**config.mk**
```make
export PLATFORM = ihp-sg13g2
export DESIGN_NAME = dnn_mac_sched
export DESIGN_NICKNAME = d
export VERILOG_FILES = /design/src/rtl/dnn_mac_sched.sv
export SDC_FILE = /design/constraint.sdc
export NUM_CORES = 1
export LEC_CHECK = 0
export BUFFER_PORTS_ARGS = -buffer_cell sg13g2_buf_4
export CORE_AREA = 20 20 83 86
export CTS_BUF_LIST = sg13g2_buf_8
export CTS_CLUSTER_SIZE = 4
export DETAILED_ROUTE_END_ITERATION = 8
export DIE_AREA = 0 0 103 106
export PLACE_DENSITY = 0.71
export SKIP_CTS_REPAIR_TIMING = 1
export SYNTH_ARGS = -nofsm -noshare
export SYNTH_HDL_FRONTEND = slang
export SYNTH_SLANG_ARGS = --single-unit
```
**constraint.sdc**
```tcl
create_clock -name clk -period 0.8 [get_ports clk]
set_input_delay 0.12 -clock clk [delete_from_list [all_inputs] [get_ports clk]]
set_output_delay 0.12 -clock clk [all_outputs]
set_load 0.01 [all_outputs]
```
**src/rtl/dnn_mac_sched.sv**
```systemverilog
// dnn_mac_sched: sequencer for the 4-4-2 DNN inference datapath.
// Time-multiplexes one shared MAC over all 24 weights and emits operand
// selects, accumulator strobes and writeback strobes, then pulses
// out0_ready/out1_ready as the output registers are written.
//
// Ports:
//   clk, rst_n      clock, asynchronous active-low reset
//   in_ready        start request, sampled only while idle
//   stall           datapath back-pressure; presented op is not consumed
//   busy            inference in progress
//   layer           0 = input->hidden, 1 = hidden->output
//   src_idx         source operand index
//   dst_idx         destination neuron index within the layer
//   acc_clr/acc_en  accumulator load / accumulate strobes
//   h_we/out_we     hidden / output register writeback strobes
//   out0_ready/out1_ready  one-cycle pulse after the output write lands
module dnn_mac_sched #(
   parameter int unsigned ACC_LAT = 0
) (
   input  logic       clk,
   input  logic       rst_n,
   input  logic       in_ready,
   input  logic       stall,
   output logic       busy,
   output logic       layer,
   output logic [1:0] src_idx,
   output logic [1:0] dst_idx,
   output logic       acc_clr,
   output logic       acc_en,
   output logic       h_we,
   output logic       out_we,
   output logic       out0_ready,
   output logic       out1_ready
);

   localparam int unsigned IDX_W = 2;
   localparam int unsigned CNT_W = 3;
   localparam bit HAS_DRAIN = (ACC_LAT != 0);
   localparam logic [CNT_W-1:0] DRAIN_LAST = HAS_DRAIN ? CNT_W'(ACC_LAT - 1) : '0;

   typedef enum logic [1:0] {IDLE, MAC, DRAIN, WB} state_t;

   // The state/counters describe the op that will be presented next; the
   // output registers hold the op currently presented to the datapath.
   state_t           state, state_d;
   logic             cnt_layer, cnt_layer_d;
   logic [IDX_W-1:0] cnt_src, cnt_src_d;
   logic [IDX_W-1:0] cnt_dst, cnt_dst_d;
   logic [CNT_W-1:0] drain_cnt, drain_cnt_d;

   logic             busy_d, layer_d, acc_clr_d, acc_en_d, h_we_d, out_we_d;
   logic [IDX_W-1:0] src_idx_d, dst_idx_d;
   logic             out0_ready_d, out1_ready_d;

   // Next-state and next-output logic
   always_comb begin
      state_d      = state;
      cnt_layer_d  = cnt_layer;
      cnt_src_d    = cnt_src;
      cnt_dst_d    = cnt_dst;
      drain_cnt_d  = drain_cnt;
      busy_d       = busy;
      layer_d      = layer;
      src_idx_d    = src_idx;
      dst_idx_d    = dst_idx;
      acc_clr_d    = acc_clr;
      acc_en_d     = acc_en;
      h_we_d       = h_we;
      out_we_d     = out_we;
      // Ready pulses follow the consuming edge of an output writeback only.
      out0_ready_d = out_we && (dst_idx == IDX_W'(0)) && !stall;
      out1_ready_d = out_we && (dst_idx == IDX_W'(1)) && !stall;

      // Stall only matters while an op is actually presented.
      if (!stall || !busy) begin
         busy_d    = (state != IDLE);
         layer_d   = cnt_layer;
         src_idx_d = cnt_src;
         dst_idx_d = cnt_dst;
         acc_clr_d = (state == MAC) && (cnt_src == IDX_W'(0));
         acc_en_d  = (state == MAC) && (cnt_src != IDX_W'(0));
         h_we_d    = (state == WB) && !cnt_layer;
         out_we_d  = (state == WB) && cnt_layer;

         unique case (state)
            IDLE: begin
               if (in_ready) begin
                  state_d     = MAC;
                  cnt_layer_d = 1'b0;
                  cnt_src_d   = '0;
                  cnt_dst_d   = '0;
               end
            end
            MAC: begin
               if (cnt_src == IDX_W'(3)) begin
                  if (HAS_DRAIN) begin
                     state_d     = DRAIN;
                     drain_cnt_d = DRAIN_LAST;
                  end else begin
                     state_d = WB;
                  end
               end else begin
                  cnt_src_d = cnt_src + IDX_W'(1);
               end
            end
            DRAIN: begin
               if (drain_cnt == '0) state_d = WB;
               else                 drain_cnt_d = drain_cnt - CNT_W'(1);
            end
            WB: begin
               cnt_src_d = '0;
               state_d   = MAC;
               if (!cnt_layer) begin
                  if (cnt_dst == IDX_W'(3)) begin
                     cnt_layer_d = 1'b1;
                     cnt_dst_d   = '0;
                  end else begin
                     cnt_dst_d = cnt_dst + IDX_W'(1);
                  end
               end else if (cnt_dst == IDX_W'(1)) begin
                  // Counters return to zero so the idle outputs read as zero.
                  state_d     = IDLE;
                  cnt_layer_d = 1'b0;
                  cnt_dst_d   = '0;
               end else begin
                  cnt_dst_d = cnt_dst + IDX_W'(1);
               end
            end
            default: state_d = IDLE;
         endcase
      end
   end

   // State, counter and output registers
   always_ff @(posedge clk or negedge rst_n) begin
      if (!rst_n) begin
         state      <= IDLE;
         cnt_layer  <= 1'b0;
         cnt_src    <= '0;
         cnt_dst    <= '0;
         drain_cnt  <= '0;
         busy       <= 1'b0;
         layer      <= 1'b0;
         src_idx    <= '0;
         dst_idx    <= '0;
         acc_clr    <= 1'b0;
         acc_en     <= 1'b0;
         h_we       <= 1'b0;
         out_we     <= 1'b0;
         out0_ready <= 1'b0;
         out1_ready <= 1'b0;
      end else begin
         state      <= state_d;
         cnt_layer  <= cnt_layer_d;
         cnt_src    <= cnt_src_d;
         cnt_dst    <= cnt_dst_d;
         drain_cnt  <= drain_cnt_d;
         busy       <= busy_d;
         layer      <= layer_d;
         src_idx    <= src_idx_d;
         dst_idx    <= dst_idx_d;
         acc_clr    <= acc_clr_d;
         acc_en     <= acc_en_d;
         h_we       <= h_we_d;
         out_we     <= out_we_d;
         out0_ready <= out0_ready_d;
         out1_ready <= out1_ready_d;
      end
   end

endmodule

```
==> flow_metrics.tcl, run 1 <==
set metrics [dict create \
    status "complete, no violations" \
    clkTransAtPathRegs_ns 0.03 \
    drcViolationCount 0 \
    netlist_area_um2 1800 \
    num_io_pins 16 \
    detail_route.iter0.violations 60 \
    count_of_vias_placed_by_the_detailed_router 777 \
    cts_inserted_buffers 5 \
    syn2layout_area_growth_pct 27.4 \
    cpLargestDelayFamily "simple AND/OR/NAND/NOR gates" \
    grt_antenna_before_repair 0 \
    floorplan.initialDensity_pct 47.6 \
    drive_gt1_share_pct 26.3 \
    cp.depth 5 \
    clk_buf_depth 2 \
    net_count_after_synthesis 98 \
    final_max_slew_viol_count 0 \
    p_leak_nw 109 \
    grt_setup_unrepaired "true" \
    final_min_period_over_clock_period_pct 98.0 \
    critical_path.endpoint_type "register" \
    yosysWarnings 1 \
    syn-instance-count 94 \
    number_of_well_tap_cells_placed 0 \
    maxCapViolCount 0 \
    nNetsFinal 137 \
    cp_num_buf_inv 1 \
    worstSetupStartpointType "register" \
    tritoncts "done" \
    h-tree-depth 2 \
    critPathLaunch "busy$_DFFE_PN0P_" \
    post_synth_num_cell_types 22 \
    layout_commonest_cell "sg13g2_dfrbpq_1" \
    hold_crit_class "in -> async" \
    antenna-diode-count 0 \
    routed_wl_um 3130 \
    worst_skew_pair.late_latency_ns 0.14 \
    groute.usage.overall_pct 4.22 \
    routed_wire_length_per_instance_um 23.5 \
    setup.worst_path.class "reg -> reg" \
    final_core_util_pct 60.7 \
    critical_path_required_ns 0.80 \
    ant_nets 0 \
    grt_pass1_wl_um 4840 \
    path_cells "nand2_2 > buf_1 > nand2_1 > a21oi_1 > nor3_1" \
    grt_pass1_vias 801 \
    endpoint "cnt_src[1]$_DFFE_PN0P_" \
    tritoncts_num_sinks 22 \
    stdcell_area_um2 2290 \
    gp_routability_congestion 0.479 \
    r2r_start "busy$_DFFE_PN0P_" \
    timing.max_slew.rel_slack_pct 94.2 \
    worst_r2r_endpoint "cnt_src[1]$_DFFE_PN0P_" \
    post_detail_place_hpwl_um 2180 \
    die-width_um 103 \
    worst_slew_pin_slew_ns 0.146 \
    drt_pre_antenna_iters 4 \
    max_fanout_violation_count 0 \
    detail_route.vias_per_cell 5.84 \
    timing.clock.skew_ns 0.00264 \
    worst-path-max-fanout 6 \
    die_y_um 106 \
    leading_cell_types_in_the_layout_fill_and_taps_excluded "20 x sg13g2_dfrbpq_1, 16 x sg13g2_buf_1, 15 x sg13g2_buf_4" \
    dieArea_um2 10900 \
    ys_ff_latch 22 \
    synth_sequential_area_ratio_pct 59.9 \
    report.final.hold_viol_count 0 \
    place_area_um2 2080 \
    maximum_number_of_pins_on_one_net_before_global_route_repair 9 \
    synth_area_per_cell_um2 19.1 \
    max_freq_mhz 1280 \
    grt_overflow 0 \
    clock-root-buffer "sg13g2_buf_8" \
    worst_ep_arrival_time_ns 0.79 \
    power.total_mw 3.74 \
    rrSetupSlack_ns 0.02 \
    power_density_nw_per_um2 1630 \
    placeableCoreArea_um2 3770 \
    slowest_cell_on_the_critical_path "sg13g2_dfrbpq_2" \
    buffer_ports.inserted 15 \
    layout_min_cycle_time_ns 0.784 \
    critPathMaxStageDelay_ns 0.19 \
    reg2reg_depth 5 \
    rows 16 \
    ir_worst_vdd_uv 10400 \
    setup_violation_total_in_the_final_timing_report 0 \
]
area by class of cell:
cell class	instances	area (µm²)
repair buffers	35	370
clock inverters	2	10.9
fillers	193	1480
multi-input cells	64	684
flip-flops and latches	22	1080
clock buffers	5	118
inverters	5	27.2
cells by family (layout without fill, tap and decap cells):
group                     after synthesis  in the layout  synth area share [%]
DFF                                    22             22                  59.9
AOI/OAI and AO/OA                      20             20                  11.4
xor gates and xnor gates                1              1                 0.807
muxes                                   4              4                  4.04
and+or+nand+nor                        39             39                  20.0
buffers and inverters                   8             47                  3.83
per-stage QoR:
| step | setup TNS [ns] | instances | worst slack, ns | hold WS [ns] |
|---|---|---|---|---|
| final | 0 | 133 | 0.0159 | 0.193 |
| after global routing | -0.235 | 133 | -0.0546 | 0.191 |
| after CTS | -0.0188 | 127 | -0.0188 | 0.191 |
| after detailed placement | -0.00710 | 120 | -0.00710 | 0.272 |
| after global placement | 0 | 120 | 0.00989 | 0.273 |
| after floorplan | 0 | 94 | 0.0457 | 0.217 |
worst min path at each step:
stage / start / end / slack [ns] / cells after the start
6_report: rst_n / cnt_dst[1]$_DFFE_PN0P_ / 0.19 / 1
3_3_place_gp: dst_idx[0]$_DFFE_PN0P_ / out0_ready$_DFF_PN0_ / 0.27 / 1
2_1_floorplan: rst_n / acc_clr$_DFFE_PN0P_ / 0.22 / 0
4_1_cts: rst_n / state[0]$_DFFE_PN0P_ / 0.19 / 1
5_1_grt: rst_n / state[0]$_DFFE_PN0P_ / 0.19 / 1
3_5_place_dp: dst_idx[0]$_DFFE_PN0P_ / out0_ready$_DFF_PN0_ / 0.27 / 1
Yosys cell counts, drive strengths merged:
| master | n | area share [%] |
|---|---|---|
| nand2b | 3 | 1.5 |
| a22oi | 5 | 3.0 |
| nor3 | 5 | 2.9 |
| o21ai | 6 | 3.0 |
| buf | 3 | 2.3 |
| inv | 5 | 1.5 |
| nor4 | 3 | 1.8 |
| dfrbpq | 22 | 60 |
| and2 | 5 | 2.5 |
| or4 | 1 | 0.81 |
| or3 | 1 | 0.71 |
| nor2 | 4 | 1.6 |
| xor2 | 1 | 0.81 |
| a21oi | 5 | 2.5 |
| nor2b | 5 | 2.5 |
| a21o | 4 | 2.8 |
| nand2 | 9 | 4.0 |
| mux2 | 4 | 4.0 |
| nand3 | 3 | 1.5 |
routing by layer:
metal,track usage (%),routed length [µm],vias up
Metal4,0,41,0
Metal1,-,-,424
Metal5,0,0,-
Metal3,6.52,1310,6
Metal2,11.0,1780,347
registers in the layout, indices dropped and copies added, names as in the netlist:
| name | cells |
|---|---|
| cnt_dst | 2 |
| src_idx | 2 |
| acc_clr | 1 |
| cnt_src | 2 |
| busy | 1 |
| out0_ready | 1 |
| acc_en | 1 |
| cnt_layer | 1 |
| state | 2 |
| out_we | 1 |
| out1_ready | 1 |
| drain_cnt | 3 |
| layer | 1 |
| h_we | 1 |
| dst_idx | 2 |
power breakdown:
part           switching (mW)  total [mW]  internal (mW)
logic                   0.392       0.861          0.469
registers               0.196        2.14           1.94
clock network           0.271       0.739          0.468
total                   0.860        3.74           2.88
No activity file was read; power rests on OpenSTA's default activity.
==> run 2: changes to the inputs <==
--- a/config.mk
+++ b/config.mk
@@ -11,7 +11,7 @@
 export CTS_CLUSTER_SIZE = 4
 export DETAILED_ROUTE_END_ITERATION = 8
 export DIE_AREA = 0 0 103 106
-export PLACE_DENSITY = 0.71
+export PLACE_DENSITY = 0.68
 export SKIP_CTS_REPAIR_TIMING = 1
 export SYNTH_ARGS = -nofsm -noshare
 export SYNTH_HDL_FRONTEND = slang
==> constraint.sdc (replaced) <==
create_clock -name clk -period 0.9 [get_ports clk]
set_input_delay 0.135 -clock clk [delete_from_list [all_inputs] [get_ports clk]]
set_output_delay 0.135 -clock clk [all_outputs]
set_load 0.01 [all_outputs]
==> flow_metrics.tcl, run 2 (synthesized netlist as in run 1, its figures left out) <==
set metrics [dict create \
    n_fill_cell 210 \
    cts_inserted_buffers 5 \
    critPathMaxStageDelay_ns 0.20 \
    critical_path.endpoint_type "register" \
    maxCapViolCount 0 \
    dieArea_um2 10900 \
    floorplan.initialDensity_pct 47.6 \
    drive_gt1_share_pct 20.5 \
    numPlacedInstances 115 \
    clkTransAtPathRegs_ns 0.03 \
    antenna-diode-count 0 \
    num_io_pins 16 \
    tritoncts "done" \
    syn2layout_area_growth_pct 20.8 \
    worst_slew_pin_slew_ns 0.152 \
    placeableCoreArea_um2 3770 \
    post_detail_place_hpwl_um 2250 \
    largest-register "drain_cnt" \
    drt_pre_antenna_iters 4 \
    layout_commonest_cell "sg13g2_dfrbpq_1" \
    gp_routability_congestion 0.468 \
    nNetsFinal 126 \
    rows 16 \
    finish.cell_count_without_fillers 122 \
    stdcell_area_um2 2170 \
    tritoncts_num_sinks 22 \
    worstSetupStartpointType "register" \
    final_min_period_over_clock_period_pct 90.9 \
    number_of_well_tap_cells_placed 0 \
    leading_cell_types_in_the_layout_fill_and_taps_excluded "22 x sg13g2_dfrbpq_1, 15 x sg13g2_buf_4, 7 x sg13g2_inv_1, 7 x sg13g2_nand2_1, 7 x sg13g2_buf_1" \
    report.final.hold_viol_count 0 \
    ir_worst_vdd_uv 9440 \
    h-tree-depth 2 \
    timing.max_slew.rel_slack_pct 93.9 \
    setup.worst_path.class "reg -> reg" \
    hold_crit_class "in -> async" \
    reg2reg_depth 4 \
    timing.clock.skew_ns 0.00197 \
    status "complete, no violations" \
    worst_ep_arrival_time_ns 0.84 \
    critical_path_required_ns 0.92 \
    die-width_um 103 \
    buffer_ports.inserted 15 \
    path_cells "and2_1 > buf_1 > nor4_1 > a21o_1" \
    maximum_number_of_pins_on_one_net_before_global_route_repair 9 \
    grt_pass1_wl_um 4600 \
    power.total_mw 3.25 \
    grt_pass1_vias 770 \
    groute.usage.overall_pct 4.07 \
    worst_skew_pair.late_latency_ns 0.14 \
    grt_setup_unrepaired "false" \
    place_area_um2 2040 \
    slowest_cell_on_the_critical_path "sg13g2_dfrbpq_1" \
    final.setup.tns_ns 0 \
    power_density_nw_per_um2 1500 \
    detail_route.iter0.violations 37 \
    final_max_slew_viol_count 0 \
    setup_violation_total_in_the_final_timing_report 0 \
    grt_antenna_before_repair 0 \
    die_y_um 106 \
    max_fanout_violation_count 0 \
    clock-root-buffer "sg13g2_buf_8" \
    detail_route.vias_per_cell 6.11 \
    routed_wl_um 2900 \
    count_of_vias_placed_by_the_detailed_router 745 \
    clk_buf_depth 2 \
    routed_wire_length_per_instance_um 23.8 \
    largest_register_ff_count 3 \
    ant_nets 0 \
    layout_min_cycle_time_ns 0.818 \
    grt_overflow 0 \
    drcViolationCount 0 \
    worst-path-max-fanout 5 \
    max_freq_mhz 1220 \
    p_leak_nw 113 \
]
==> run 2: cell count changes in the layout (fill, tap and decap cells not counted), sizes merged <==
cell and change:
buf -11
==> run 2: path summary, 6_finish.rpt <==
check	slack (ns)	to	from
max	0.08	acc_en$_DFFE_PN0P_	busy$_DFFE_PN0P_
min	0.21	cnt_src[1]$_DFFE_PN0P_	rst_n
max reg2reg	0.08	acc_en$_DFFE_PN0P_	busy$_DFFE_PN0P_
min reg2reg	0.27	out0_ready$_DFF_PN0_	dst_idx[0]$_DFFE_PN0P_
max in group asynchronous	0.50	src_idx[1]$_DFFE_PN0P_	rst_n
min in group clk	0.21	out0_ready$_DFF_PN0_	stall
==> run 2: worst max-delay path, delay by kind of cell, from the launching register on <==
kind	cells	cell delay, ns
simple gates	2	0.28
flops	1	0.20
buf+inv	1	0.12
compound gates	1	0.10
==> run 2: cell type report <==
cell class | instances | area (µm²) | share of cell area [%]
Inverter | 5 | 27.2 | 1.25
Clock buffer | 5 | 118 | 5.43
Clock inverter | 2 | 10.9 | 0.501
Multi-Input combinational cell | 64 | 651 | 30.0
Timing Repair Buffer | 24 | 287 | 13.2
Sequential cell | 22 | 1080 | 49.6
==> run 2: metrics by stage <==
stage / util, % / hold slack (ns) / setup slack, ns
3_5_place_dp: 54.1 / 0.274 / 0.0866
2_1_floorplan: - / 0.232 / 0.146
3_3_place_gp: 54.1 / 0.268 / 0.0950
6_report: 57.5 / 0.209 / 0.0822
4_1_cts: 57.5 / 0.207 / 0.0749
5_1_grt: 57.5 / 0.209 / 0.0102
==> run 2: report_power, final <==
part	switching, mW	internal (mW)	total [mW]
clock	0.243	0.416	0.659
combinational	0.301	0.380	0.681
sequential	0.186	1.72	1.91
==> run 2: layer usage <==
metal | GRT usage (%) | wire length (µm) | vias to the layer above
Metal1 | - | - | 403
Metal2 | 11.1 | 1560 | 336
Metal3 | 5.96 | 1280 | 6
Metal4 | 0 | 58 | 0
Metal5 | 0 | 0 | -
==> run 3: changes to the inputs <==
--- a/config.mk
+++ b/config.mk
@@ -12,6 +12,7 @@
 export DETAILED_ROUTE_END_ITERATION = 8
 export DIE_AREA = 0 0 103 106
 export PLACE_DENSITY = 0.68
+export SETUP_SLACK_MARGIN = 0.3
 export SKIP_CTS_REPAIR_TIMING = 1
 export SYNTH_ARGS = -nofsm -noshare
 export SYNTH_HDL_FRONTEND = slang
==> flow_metrics.tcl, run 3 (synthesized netlist as in run 1, its figures left out) <==
set metrics [dict create \
    largest-register "drain_cnt" \
    cpLargestDelayFamily "simple AND/OR/NAND/NOR gates" \
    drive_gt1_share_pct 40.6 \
    grt_antenna_before_repair 0 \
    rows 16 \
    maximum_number_of_pins_on_one_net_before_global_route_repair 9 \
    critPathMaxStageDelay_ns 0.19 \
    antenna-diode-count 0 \
    setup.worst_path.class "reg -> reg" \
    leading_cell_types_in_the_layout_fill_and_taps_excluded "16 x sg13g2_dfrbpq_1, 16 x sg13g2_buf_4, 9 x sg13g2_buf_1" \
    detail_route.iter0.violations 44 \
    critical_path.most_common_cell "sg13g2_nand2_2" \
    post_detail_place_hpwl_um 2240 \
    worst_ep_arrival_time_ns 0.78 \
    grt_overflow 0 \
    clk_buf_depth 2 \
    worstSetupStartpointType "register" \
    detailedPlace.worstSlack_ns 0.103 \
    numPlacedInstances 114 \
    tritoncts_num_sinks 22 \
    critical_path.endpoint_type "register" \
    timing.max_slew.rel_slack_pct 93.7 \
    drt_pre_antenna_iters 4 \
    report.final.hold_viol_count 0 \
    count_of_vias_placed_by_the_detailed_router 790 \
    grt_setup_unrepaired "true" \
    placeableCoreArea_um2 3770 \
    dieArea_um2 10900 \
    min_setup_slack_post_route_ns 0.130 \
    h-tree-depth 2 \
    die-width_um 103 \
    final.setup.tns_ns 0 \
    critPathLaunch "busy$_DFFE_PN0P_" \
    worst_skew_pair.late_latency_ns 0.14 \
    routed_wire_length_per_instance_um 23.6 \
    gp_routability_congestion 0.500 \
    final_min_period_over_clock_period_pct 85.6 \
    number_of_well_tap_cells_placed 0 \
    r2r_start "busy$_DFFE_PN0P_" \
    path_cells "nand2_2 > nand2_2 > or4_1 > a22oi_1" \
    finish.cell_count_without_fillers 133 \
    max_fanout_violation_count 0 \
    nNetsFinal 136 \
    drcViolationCount 0 \
    syn2layout_area_growth_pct 33.3 \
    p_leak_nw 102 \
    die_y_um 106 \
    slowest_cell_on_the_critical_path "sg13g2_dfrbpq_2" \
    clock-root-buffer "sg13g2_buf_8" \
    ir_worst_vdd_uv 13800 \
    cp_num_buf_inv 0 \
    max_freq_mhz 1300 \
    routed_wl_um 3140 \
    status "complete, no violations" \
    tritoncts "done" \
    groute.usage.overall_pct 4.07 \
    grt_pass1_vias 787 \
    power_density_nw_per_um2 1420 \
    layout_min_cycle_time_ns 0.770 \
    maxCapViolCount 0 \
    buffer_ports.inserted 15 \
    hold_crit_class "in -> async" \
    floorplan.initialDensity_pct 47.6 \
    setup_violation_total_in_the_final_timing_report 0 \
    detail_route.vias_per_cell 5.94 \
    clkTransAtPathRegs_ns 0.03 \
    grt_pass1_wl_um 4790 \
    timing.clock.skew_ns 0.00334 \
    final_max_slew_viol_count 0 \
    power.total_mw 3.41 \
    worst-path-max-fanout 6 \
    largest_register_ff_count 3 \
    critical_path_required_ns 0.91 \
    num_io_pins 16 \
    cts_inserted_buffers 5 \
    ant_nets 0 \
    worst_slew_pin_slew_ns 0.158 \
]
-- run 3: metal layers --
layer / routed length [µm] / GRT usage [%]
Metal5: 0 / 0
Metal3: 1320 / 6.25
Metal2: 1780 / 10.7
Metal4: 44 / 0
-- run 3: worst paths after layout --
check                                              end  slack, ns  depth (start not counted)
worst max-delay path              state[0]$_DFFE_PN0P_       0.13                          4
worst min-delay path              state[0]$_DFFE_PN0P_       0.21                          1
worst max register to register    state[0]$_DFFE_PN0P_       0.13                          4
worst min register to register    out0_ready$_DFF_PN0_       0.26                          1
max in group asynchronous       src_idx[0]$_DFFE_PN0P_       0.49                          2
min in group clk                  out0_ready$_DFF_PN0_       0.21                          3
-- run 3: stage by stage --
step	area (µm²)	hold slack (ns)	util, %
global placement	2080	0.273	55.0
floorplan	1850	0.232	-
finish	2400	0.205	63.5
global route	2400	0.202	63.5
CTS	2210	0.199	58.6
detailed placement	2080	0.280	55.0
-- run 3: final cells by class --
| type | instances | area [µm²] |
|---|---|---|
| Clock buffer | 5 | 118 |
| Clock inverter | 3 | 16.3 |
| Fill cell | 195 | 1380 |
| Inverter | 5 | 29.0 |
| Multi-Input combinational cell | 64 | 737 |
| Sequential cell | 22 | 1090 |
| Timing Repair Buffer | 34 | 408 |
-- run 3: power breakdown --
part | switching [mW] | internal, mW | total, mW
clock network | 0.254 | 0.420 | 0.673
registers | 0.202 | 1.74 | 1.94
logic | 0.341 | 0.450 | 0.791
